$ cat src/rtl/fft_bfly_addr_gen.sv
// Address/twiddle sequencer for an in-place radix-2 DIT FFT of run-time size N.
// Emits one butterfly beat per accepted handshake, stage by stage, with optional drain gaps.
module fft_bfly_addr_gen #(
  parameter int MAX_N      = 1024,
  parameter int ADDR_WIDTH = 10,
  parameter int STAGE_W    = 4,
  parameter int DRAIN      = 0
) (
  input  logic                  clk,
  input  logic                  rst,
  input  logic                  start,
  input  logic [ADDR_WIDTH:0]   n_cfg,
  output logic                  busy,
  output logic                  done,
  output logic                  err,
  output logic                  out_valid,
  input  logic                  out_ready,
  output logic [ADDR_WIDTH-1:0] addr_a,
  output logic [ADDR_WIDTH-1:0] addr_b,
  output logic [ADDR_WIDTH-1:0] tw_k,
  output logic [ADDR_WIDTH:0]   tw_n,
  output logic [STAGE_W-1:0]    stage,
  output logic                  stage_end,
  output logic                  last
);

  localparam int NW    = ADDR_WIDTH + 1;
  localparam int GAP_W = (DRAIN > 1) ? $clog2(DRAIN) : 1;

  // Handshake: a beat transfers on a rising edge where out_valid && out_ready;
  // while out_valid is high and out_ready low, every beat output holds its value.

  typedef enum logic [1:0] {IDLE, RUN, GAP} state_t;

  typedef struct packed {
    logic [ADDR_WIDTH-1:0] addr_a;
    logic [ADDR_WIDTH-1:0] addr_b;
    logic [ADDR_WIDTH-1:0] tw_k;
    logic [NW-1:0]         tw_n;
    logic [STAGE_W-1:0]    stage;
    logic                  stage_end;
    logic                  last;
  } beat_t;

  state_t                state;
  beat_t                 beat_q;
  beat_t                 next_beat;
  logic [STAGE_W-1:0]    stage_cnt;
  logic [ADDR_WIDTH-1:0] j_cnt;
  logic [ADDR_WIDTH-1:0] j_max;
  logic [STAGE_W-1:0]    s_max;
  logic [GAP_W-1:0]      gap_cnt;

  logic                  cfg_ok;
  logic [STAGE_W-1:0]    cfg_log2;
  logic [ADDR_WIDTH-1:0] cfg_jmax;
  logic [STAGE_W-1:0]    adv_stage;
  logic [ADDR_WIDTH-1:0] adv_j;

  // Butterfly j of a stage: p = position inside the group, g = group index.
  function automatic beat_t make_beat(input logic [STAGE_W-1:0]    stg,
                                      input logic [ADDR_WIDTH-1:0] jj,
                                      input logic [ADDR_WIDTH-1:0] jmax,
                                      input logic [STAGE_W-1:0]    smax);
    beat_t                 b;
    logic [ADDR_WIDTH-1:0] span;
    logic [ADDR_WIDTH-1:0] p;
    logic [ADDR_WIDTH-1:0] g;
    span        = ADDR_WIDTH'(1) << stg;
    p           = jj & (span - ADDR_WIDTH'(1));
    g           = jj >> stg;
    b.addr_a    = (g << (stg + STAGE_W'(1))) | p;
    b.addr_b    = b.addr_a + span;
    b.tw_k      = p;
    b.tw_n      = NW'(1) << (stg + STAGE_W'(1));
    b.stage     = stg;
    b.stage_end = (jj == jmax);
    b.last      = (jj == jmax) && (stg == smax);
    return b;
  endfunction

  always_comb begin
    cfg_log2 = '0;
    for (int i = 0; i <= ADDR_WIDTH; i++) begin
      if (n_cfg[i]) cfg_log2 = STAGE_W'(i);
    end
    cfg_ok   = (n_cfg >= NW'(2)) && (n_cfg <= NW'(MAX_N)) &&
               ((n_cfg & (n_cfg - NW'(1))) == '0);
    cfg_jmax = ADDR_WIDTH'((n_cfg >> 1) - NW'(1));
  end

  always_comb begin
    adv_stage = stage_cnt;
    adv_j     = j_cnt + ADDR_WIDTH'(1);
    if (beat_q.stage_end) begin
      adv_stage = stage_cnt + STAGE_W'(1);
      adv_j     = '0;
    end
    next_beat = make_beat(adv_stage, adv_j, j_max, s_max);
  end

  always_ff @(posedge clk or posedge rst) begin
    if (rst) begin
      state     <= IDLE;
      beat_q    <= '0;
      stage_cnt <= '0;
      j_cnt     <= '0;
      j_max     <= '0;
      s_max     <= '0;
      gap_cnt   <= '0;
      busy      <= 1'b0;
      done      <= 1'b0;
      err       <= 1'b0;
      out_valid <= 1'b0;
    end else begin
      done <= 1'b0;
      err  <= 1'b0;
      case (state)
        IDLE: begin
          if (start) begin
            if (cfg_ok) begin
              state     <= RUN;
              busy      <= 1'b1;
              out_valid <= 1'b1;
              stage_cnt <= '0;
              j_cnt     <= '0;
              j_max     <= cfg_jmax;
              s_max     <= cfg_log2 - STAGE_W'(1);
              beat_q    <= make_beat('0, '0, cfg_jmax, cfg_log2 - STAGE_W'(1));
            end else begin
              done <= 1'b1;
              err  <= 1'b1;
            end
          end
        end
        RUN: begin
          if (out_valid && out_ready) begin
            if (beat_q.last) begin
              state     <= IDLE;
              busy      <= 1'b0;
              out_valid <= 1'b0;
              done      <= 1'b1;
              stage_cnt <= '0;
              j_cnt     <= '0;
            end else if (beat_q.stage_end && (DRAIN > 0)) begin
              // Hold off the next stage so the datapath pipeline can drain.
              state     <= GAP;
              out_valid <= 1'b0;
              gap_cnt   <= '0;
              stage_cnt <= adv_stage;
              j_cnt     <= '0;
            end else begin
              stage_cnt <= adv_stage;
              j_cnt     <= adv_j;
              beat_q    <= next_beat;
            end
          end
        end
        GAP: begin
          if (32'(gap_cnt) == DRAIN - 1) begin
            state     <= RUN;
            out_valid <= 1'b1;
            beat_q    <= make_beat(stage_cnt, '0, j_max, s_max);
          end else begin
            gap_cnt <= gap_cnt + GAP_W'(1);
          end
        end
        default: begin
          state     <= IDLE;
          busy      <= 1'b0;
          out_valid <= 1'b0;
        end
      endcase
    end
  end

  assign addr_a    = beat_q.addr_a;
  assign addr_b    = beat_q.addr_b;
  assign tw_k      = beat_q.tw_k;
  assign tw_n      = beat_q.tw_n;
  assign stage     = beat_q.stage;
  assign stage_end = beat_q.stage_end;
  assign last      = beat_q.last;

endmodule

$ cat config.mk
export PLATFORM = ihp-sg13g2
export DESIGN_NAME = fft_bfly_addr_gen
export DESIGN_NICKNAME = d
export VERILOG_FILES = /design/src/rtl/fft_bfly_addr_gen.sv
export SDC_FILE = /design/constraint.sdc
export NUM_CORES = 1
export LEC_CHECK = 0
export ABC_CLOCK_PERIOD_IN_PS = 3800
export BUFFER_PORTS_ARGS = -buffer_cell sg13g2_buf_4
export CELL_PAD_IN_SITES_DETAIL_PLACEMENT = 1
export CELL_PAD_IN_SITES_GLOBAL_PLACEMENT = 1
export CORE_UTILIZATION = 50
export CTS_CLUSTER_SIZE = 7
export DETAILED_ROUTE_END_ITERATION = 8
export PLACE_DENSITY = 0.85
export SYNTH_ARGS = -nofsm -noshare
export SYNTH_HDL_FRONTEND = slang
export SYNTH_SLANG_ARGS = --single-unit
$ cat constraint.sdc
create_clock -name clk -period 3.8 [get_ports clk]
set_clock_uncertainty 0.05 [all_clocks]
set_input_delay 0.76 -clock clk [delete_from_list [all_inputs] [get_ports clk]]
set_output_delay 0.76 -clock clk [all_outputs]
set_load 0.01 [all_outputs]
==> flow_summary.ini, run 1 <==
[synth]
synth_comb_area_leader = simple AND/OR/NAND/NOR gates
yosysSeqAreaShare = 0.378
synth.avg_cell_area_um2 = 14.3
yosys.area_share.simple = 0.295
yosys_warnings = 1
synthXorXnorAreaFrac = 0.0408
synthMuxAreaShare = 0.0237
synth_compound_area_frac = 0.173
syn-cell-area_um2 = 9970
syn_inst = 698
synth.distinct_cells = 38
synth_nets = 713
ys_ff_latch = 77
synthFlopType = dfrbpq_1

[detailed_routing]
drtIter0Drc = 554
drtAntennaViolNets = 0
wl_metal2_mm = 14.0
via_per_inst = 7.52
wl_metal4_mm = 1.90
top_layer = Metal5
drc = 0
wl_metal3_mm = 10.6
num_vias = 5848
dr.pass1.iters = 5
routed_wire_length_per_instance_um = 34.2
wl_mm = 26.6

[sta]
min_period_over_period = 0.675
setup_viol = 0
hold_viol_final = 0
slew-limit-headroom = 0.803
holdWs_ns = 0.244
drv_fanout = 1
setup_tns_ns = 0
post-route-min-period_ns = 2.56
worst_pin_slew_ns = 0.493
fmax_mhz = 390
rsz0062_at_grt = false
slew_violations = 0

[floorplanning]
ios = 66
die_y_um = 176
initial_utilization = 0.521
rows = 36
die_area_um2 = 31000
tapCellCount = 0
core_area_um2 = 19100
dieWidth_um = 176

[clocking]
clkLatencyLatePin_ns = 0.30
root_buffer = buf_8
cts_hold_repair.buffers = 0
path_clk_slew_ns = 0.03
cts_resized = 0
cts_setup_buffers = 0
clockBufferDepth = 2
cts_buffers = 17
cts_tree = done
cts.sinks = 77
h-tree-depth = 4

[status]
violations = max-fanout violations
run_status = complete, but fails checks

[setup_path]
crit_arrival_ns = 2.67
critical_path_class = reg -> reg
endpoint_kind = flop
r2r_end = addr_a[8]$_DFFE_PP0P_
cp.required_ns = 3.91
cp-start-kind = flop
reg2reg_depth = 9
r2r-start = j_cnt[3]$_DFFE_PP0P_
path_max_fanout = 8
reg2reg_slack_ns = 1.24

[cells_and_area]
syn2layout_area_growth_pct = 14.1
drive_gt1_frac = 0.118
layout_commonest_cell = dfrbpq_1
num_antenna_cells = 0
nFillCells = 1329
final_nets = 792
final_cell_mix = dfrbpq_1 (77), nand2_1 (76), buf_4 (65)

[worst_hold_path]
holdCritPathClass = reg -> reg
min_path_cells = 2
hold_path_end = tw_n[0]$_DFFE_PP0P_
hp-start = tw_n[0]$_DFFE_PP0P_

[grt]
grt_overflow = 0
grt_pass1_vias = 5646
antenna_found_initial = 0
grt_max_degree = 17
grt_pass1_wl_mm = 41.1
track_usage = 0.117

[power_and_ir_drop]
power_density_nw_per_um2 = 255
vdd_ir_drop_max_v = 0.00388
p_leak_nw = 469

[placement]
numPortBuffers = 65
gp_congestion = 0.556
dp_hpwl_mm = 20.5

[flow_run]
max-cap-violations = 0
==> power breakdown <==
part / switching, mW / total [mW] / internal [mW]
clock: 0.287 / 0.919 / 0.632
combinational: 0.402 / 0.675 / 0.273
sequential: 0.0598 / 1.31 / 1.25
==> sequential cells by signal, summed over array words and instances (netlist names), 4 cells and up <==
register and flops:
s_max 4, addr_a 9, j_max 10, tw_k 10, j_cnt 10, addr_b 10
stage_cnt 4, stage 4, tw_n 11
==> cell families (layout without fill, tap and decap cells) <==
logic type | count (synthesis) | in the layout
AOI/OAI and AO/OA | 166 | 166
and+or+nand+nor | 323 | 323
muxes | 13 | 13
DFF | 77 | 77
buffers and inverters | 91 | 171
xor gates and xnor gates | 28 | 28
==> worst max-delay path, cell delays in order, from the launching register on <==
cell      delay (ns)
dfrbpq_1        0.25
buf_1           0.19
nand4_1         0.45
nor2_2          0.24
a221oi_1        0.27
a22oi_1         0.29
a221oi_1        0.16
or4_1           0.24
o21ai_1         0.18
nand3_1         0.12
==> area by class of cell <==
cell class | instances | area, um^2 | share of cell area
sequential | 77 | 3770 | 0.332
clock inverter | 3 | 16.3 | 0.00144
clock buffer | 17 | 749 | 0.0659
multi-input combinational | 530 | 5310 | 0.467
inverter | 24 | 132 | 0.0116
timing repair buffer | 127 | 1390 | 0.123
==> cell usage after synthesis (15+ instances only) <==
master / instances / area share
inv_1: 23 / 0.013
nor4_1: 17 / 0.019
nor2_1: 58 / 0.042
dfrbpq_1: 77 / 0.38
nor3_1: 34 / 0.031
o21ai_1: 58 / 0.053
buf_2: 15 / 0.014
nand2_1: 76 / 0.055
buf_1: 34 / 0.025
a21oi_1: 48 / 0.044
a221oi_1: 18 / 0.026
nor2b_1: 18 / 0.016
xnor2_1: 20 / 0.029
a22oi_1: 18 / 0.020
a21o_1: 23 / 0.029
nand3_1: 28 / 0.025
==> per-stage QoR <==
step           area, um^2  utilization  power (mW)  std cells  setup slack [ns]
2_1_floorplan        9970            -        1.71        698              1.44
3_3_place_gp        10600        0.554        1.94        758              1.19
3_5_place_dp        10600        0.554        1.96        758              1.13
4_1_cts             11400        0.594        2.90        778              1.29
5_1_grt             11400        0.594        3.01        778              1.06
6_report            11400        0.594        2.90        778              1.24
==> worst max-delay path by stage <==
stage,from,cells after the start,slack (ns),end
after floorplan,rst,1,1.44,addr_a[1]$_DFFE_PP0P_
after global placement,n_cfg[2],10,1.19,addr_b[2]$_DFFE_PP0P_
after detailed placement,n_cfg[2],10,1.13,addr_b[2]$_DFFE_PP0P_
after CTS,j_cnt[3]$_DFFE_PP0P_,9,1.29,addr_a[8]$_DFFE_PP0P_
after global routing,j_cnt[3]$_DFFE_PP0P_,9,1.06,addr_a[8]$_DFFE_PP0P_
final,j_cnt[3]$_DFFE_PP0P_,9,1.24,addr_a[8]$_DFFE_PP0P_
==> metal layers <==
layer / track usage / vias up
Metal5: 0 / -
Metal4: 0.0125 / 14
Metal3: 0.161 / 292
Metal2: 0.313 / 2870
Metal1: - / 2672
Note: power is estimated with default switching activity, not from simulation.
==> run 2: changes to the inputs <==
==> config.mk (replaced) <==
export PLATFORM = ihp-sg13g2
export DESIGN_NAME = fft_bfly_addr_gen
export DESIGN_NICKNAME = d
export VERILOG_FILES = /design/src/rtl/fft_bfly_addr_gen.sv
export SDC_FILE = /design/constraint.sdc
export NUM_CORES = 1
export LEC_CHECK = 0
export ABC_CLOCK_PERIOD_IN_PS = 2450
export BUFFER_PORTS_ARGS = -buffer_cell sg13g2_buf_4
export CELL_PAD_IN_SITES_DETAIL_PLACEMENT = 1
export CELL_PAD_IN_SITES_GLOBAL_PLACEMENT = 1
export CORE_UTILIZATION = 47
export CTS_CLUSTER_SIZE = 7
export DETAILED_ROUTE_END_ITERATION = 8
export PLACE_DENSITY = 0.81
export SYNTH_ARGS = -nofsm -noshare
export SYNTH_HDL_FRONTEND = slang
export SYNTH_SLANG_ARGS = --single-unit
==> constraint.sdc (replaced) <==
create_clock -name clk -period 2.45 [get_ports clk]
set_clock_uncertainty 0.05 [all_clocks]
set_input_delay 0.49 -clock clk [delete_from_list [all_inputs] [get_ports clk]]
set_output_delay 0.49 -clock clk [all_outputs]
set_load 0.01 [all_outputs]
==> flow_summary.ini, run 2 (synthesis results as in run 1) <==
[clocking]
cts_resized = 0
clockBufferDepth = 2
h-tree-depth = 4
cts_setup_buffers = 0
root_buffer = buf_8
cts.sinks = 77
path_clk_slew_ns = 0.03
clkLatencyLatePin_ns = 0.29
cts_tree = done
cts_hold_repair.buffers = 0
cts_buffers = 17

[sta]
holdWs_ns = 0.238
rsz0062_at_grt = false
worst_pin_slew_ns = 0.442
fmax_mhz = 454
hold_viol_final = 0
setup_viol = 0
slew-limit-headroom = 0.824
setup_ws_ns = 0.246
setup_tns_ns = 0
slew_violations = 0
min_period_over_period = 0.900
post-route-min-period_ns = 2.20
drv_fanout = 1

[grt]
grt_max_degree = 17
track_usage = 0.110
grt_pass1_vias = 5752
grt_overflow = 0
grt_pass1_wl_mm = 41.6
antenna_found_initial = 0

[setup_path]
endpoint_kind = flop
cp_common_cell = and4_1
cp-start-kind = flop
crit_path_max_incr_delay_ns = 0.30
cp.required_ns = 2.57
path_cells = and4_1 > buf_1 > nand3b_1 > and4_1 > nor4_2 > a22oi_1 > mux2_1 > a221oi_1 > nand2_1
crit_arrival_ns = 2.32
slowest_stage = nor4_2
critical_path_class = reg -> reg
path_max_fanout = 8

[detailed_routing]
wl_metal2_mm = 13.7
drtIter0Drc = 445
wl_metal3_mm = 11.0
wl_metal4_mm = 1.54
num_vias = 5639
drtAntennaViolNets = 0
dr.pass1.iters = 5
drc = 0
top_layer = Metal4
wl_mm = 26.3
via_per_inst = 7.08
routed_wire_length_per_instance_um = 32.9

[cells_and_area]
fin_cells = 797
largest_reg_flops = 11
finalInstanceArea_um2 = 11500
final_cell_mix = dfrbpq_1 (77), buf_1 (77), nand2_1 (76)
ff_latch_area_um2 = 3770
multi_input_area_um2 = 5310
final_util = 0.553
nFillCells = 1436
drive_gt1_frac = 0.120
final_nets = 811
num_antenna_cells = 0
syn2layout_area_growth_pct = 15.6

[worst_hold_path]
holdCritPathClass = reg -> reg

[placement]
dpl.cell_count = 777
gp_congestion = 0.541
post-place-ws_ns = 0.236
dp_hpwl_mm = 20.8
numPortBuffers = 65
placed_cell_area_um2 = 10800

[flow_run]
max-cap-violations = 0

[power_and_ir_drop]
power_density_nw_per_um2 = 389
p_leak_nw = 572
vdd_ir_drop_max_v = 0.00523
total_power_mw = 4.48

[floorplanning]
dieWidth_um = 181
rows = 38
ios = 66
die_area_um2 = 32600
initial_utilization = 0.479
die_y_um = 181
core_area_um2 = 20800
tapCellCount = 0

[status]
run_status = complete, but fails checks
violations = max-fanout violations
run 2: power breakdown:
| group | switching, mW | total [mW] | internal (mW) |
|---|---|---|---|
| Combinational | 0.610 | 1.05 | 0.437 |
| Clock | 0.432 | 1.41 | 0.979 |
| Sequential | 0.0884 | 2.02 | 1.93 |
| Total | 1.13 | 4.48 | 3.35 |
run 2: layer usage:
layer	vias to the layer above	GRT usage
Metal1	2711	-
Metal4	0	0.00232
Metal2	2676	0.296
Metal5	-	0
Metal3	252	0.157
run 2: worst paths after layout:
kind | cells past startpoint | start | slack [ns] | end
setup / recovery | 9 | j_cnt[3]$_DFFE_PP0P_ | 0.25 | addr_a[4]$_DFFE_PP0P_
hold / removal | 2 | tw_n[3]$_DFFE_PP0P_ | 0.24 | tw_n[3]$_DFFE_PP0P_
setup reg to reg | 9 | j_cnt[3]$_DFFE_PP0P_ | 0.25 | addr_a[4]$_DFFE_PP0P_
hold reg to reg | 2 | tw_n[3]$_DFFE_PP0P_ | 0.24 | tw_n[3]$_DFFE_PP0P_
max in group asynchronous | 4 | rst | 1.36 | j_cnt[9]$_DFFE_PP0P_
min in group asynchronous | 2 | rst | 0.38 | tw_k[1]$_DFFE_PP0P_
run 2: critical path, delay by kind of cell, from the launching register on:
kind | cells | cell delay [ns]
buffers and inverters | 1 | 0.18
AO/OA/AOI/OAI | 2 | 0.46
flip-flops | 1 | 0.27
AND/OR/NAND/NOR | 5 | 0.96
multiplexers | 1 | 0.17
run 2: cell type report:
cell class              count  share of cell area
clock buffers              17              0.0650
clock inverters             3             0.00142
flip-flops and latches     77               0.327
repair buffers            146               0.134
multi-input cells         530               0.461
inverters                  24              0.0115
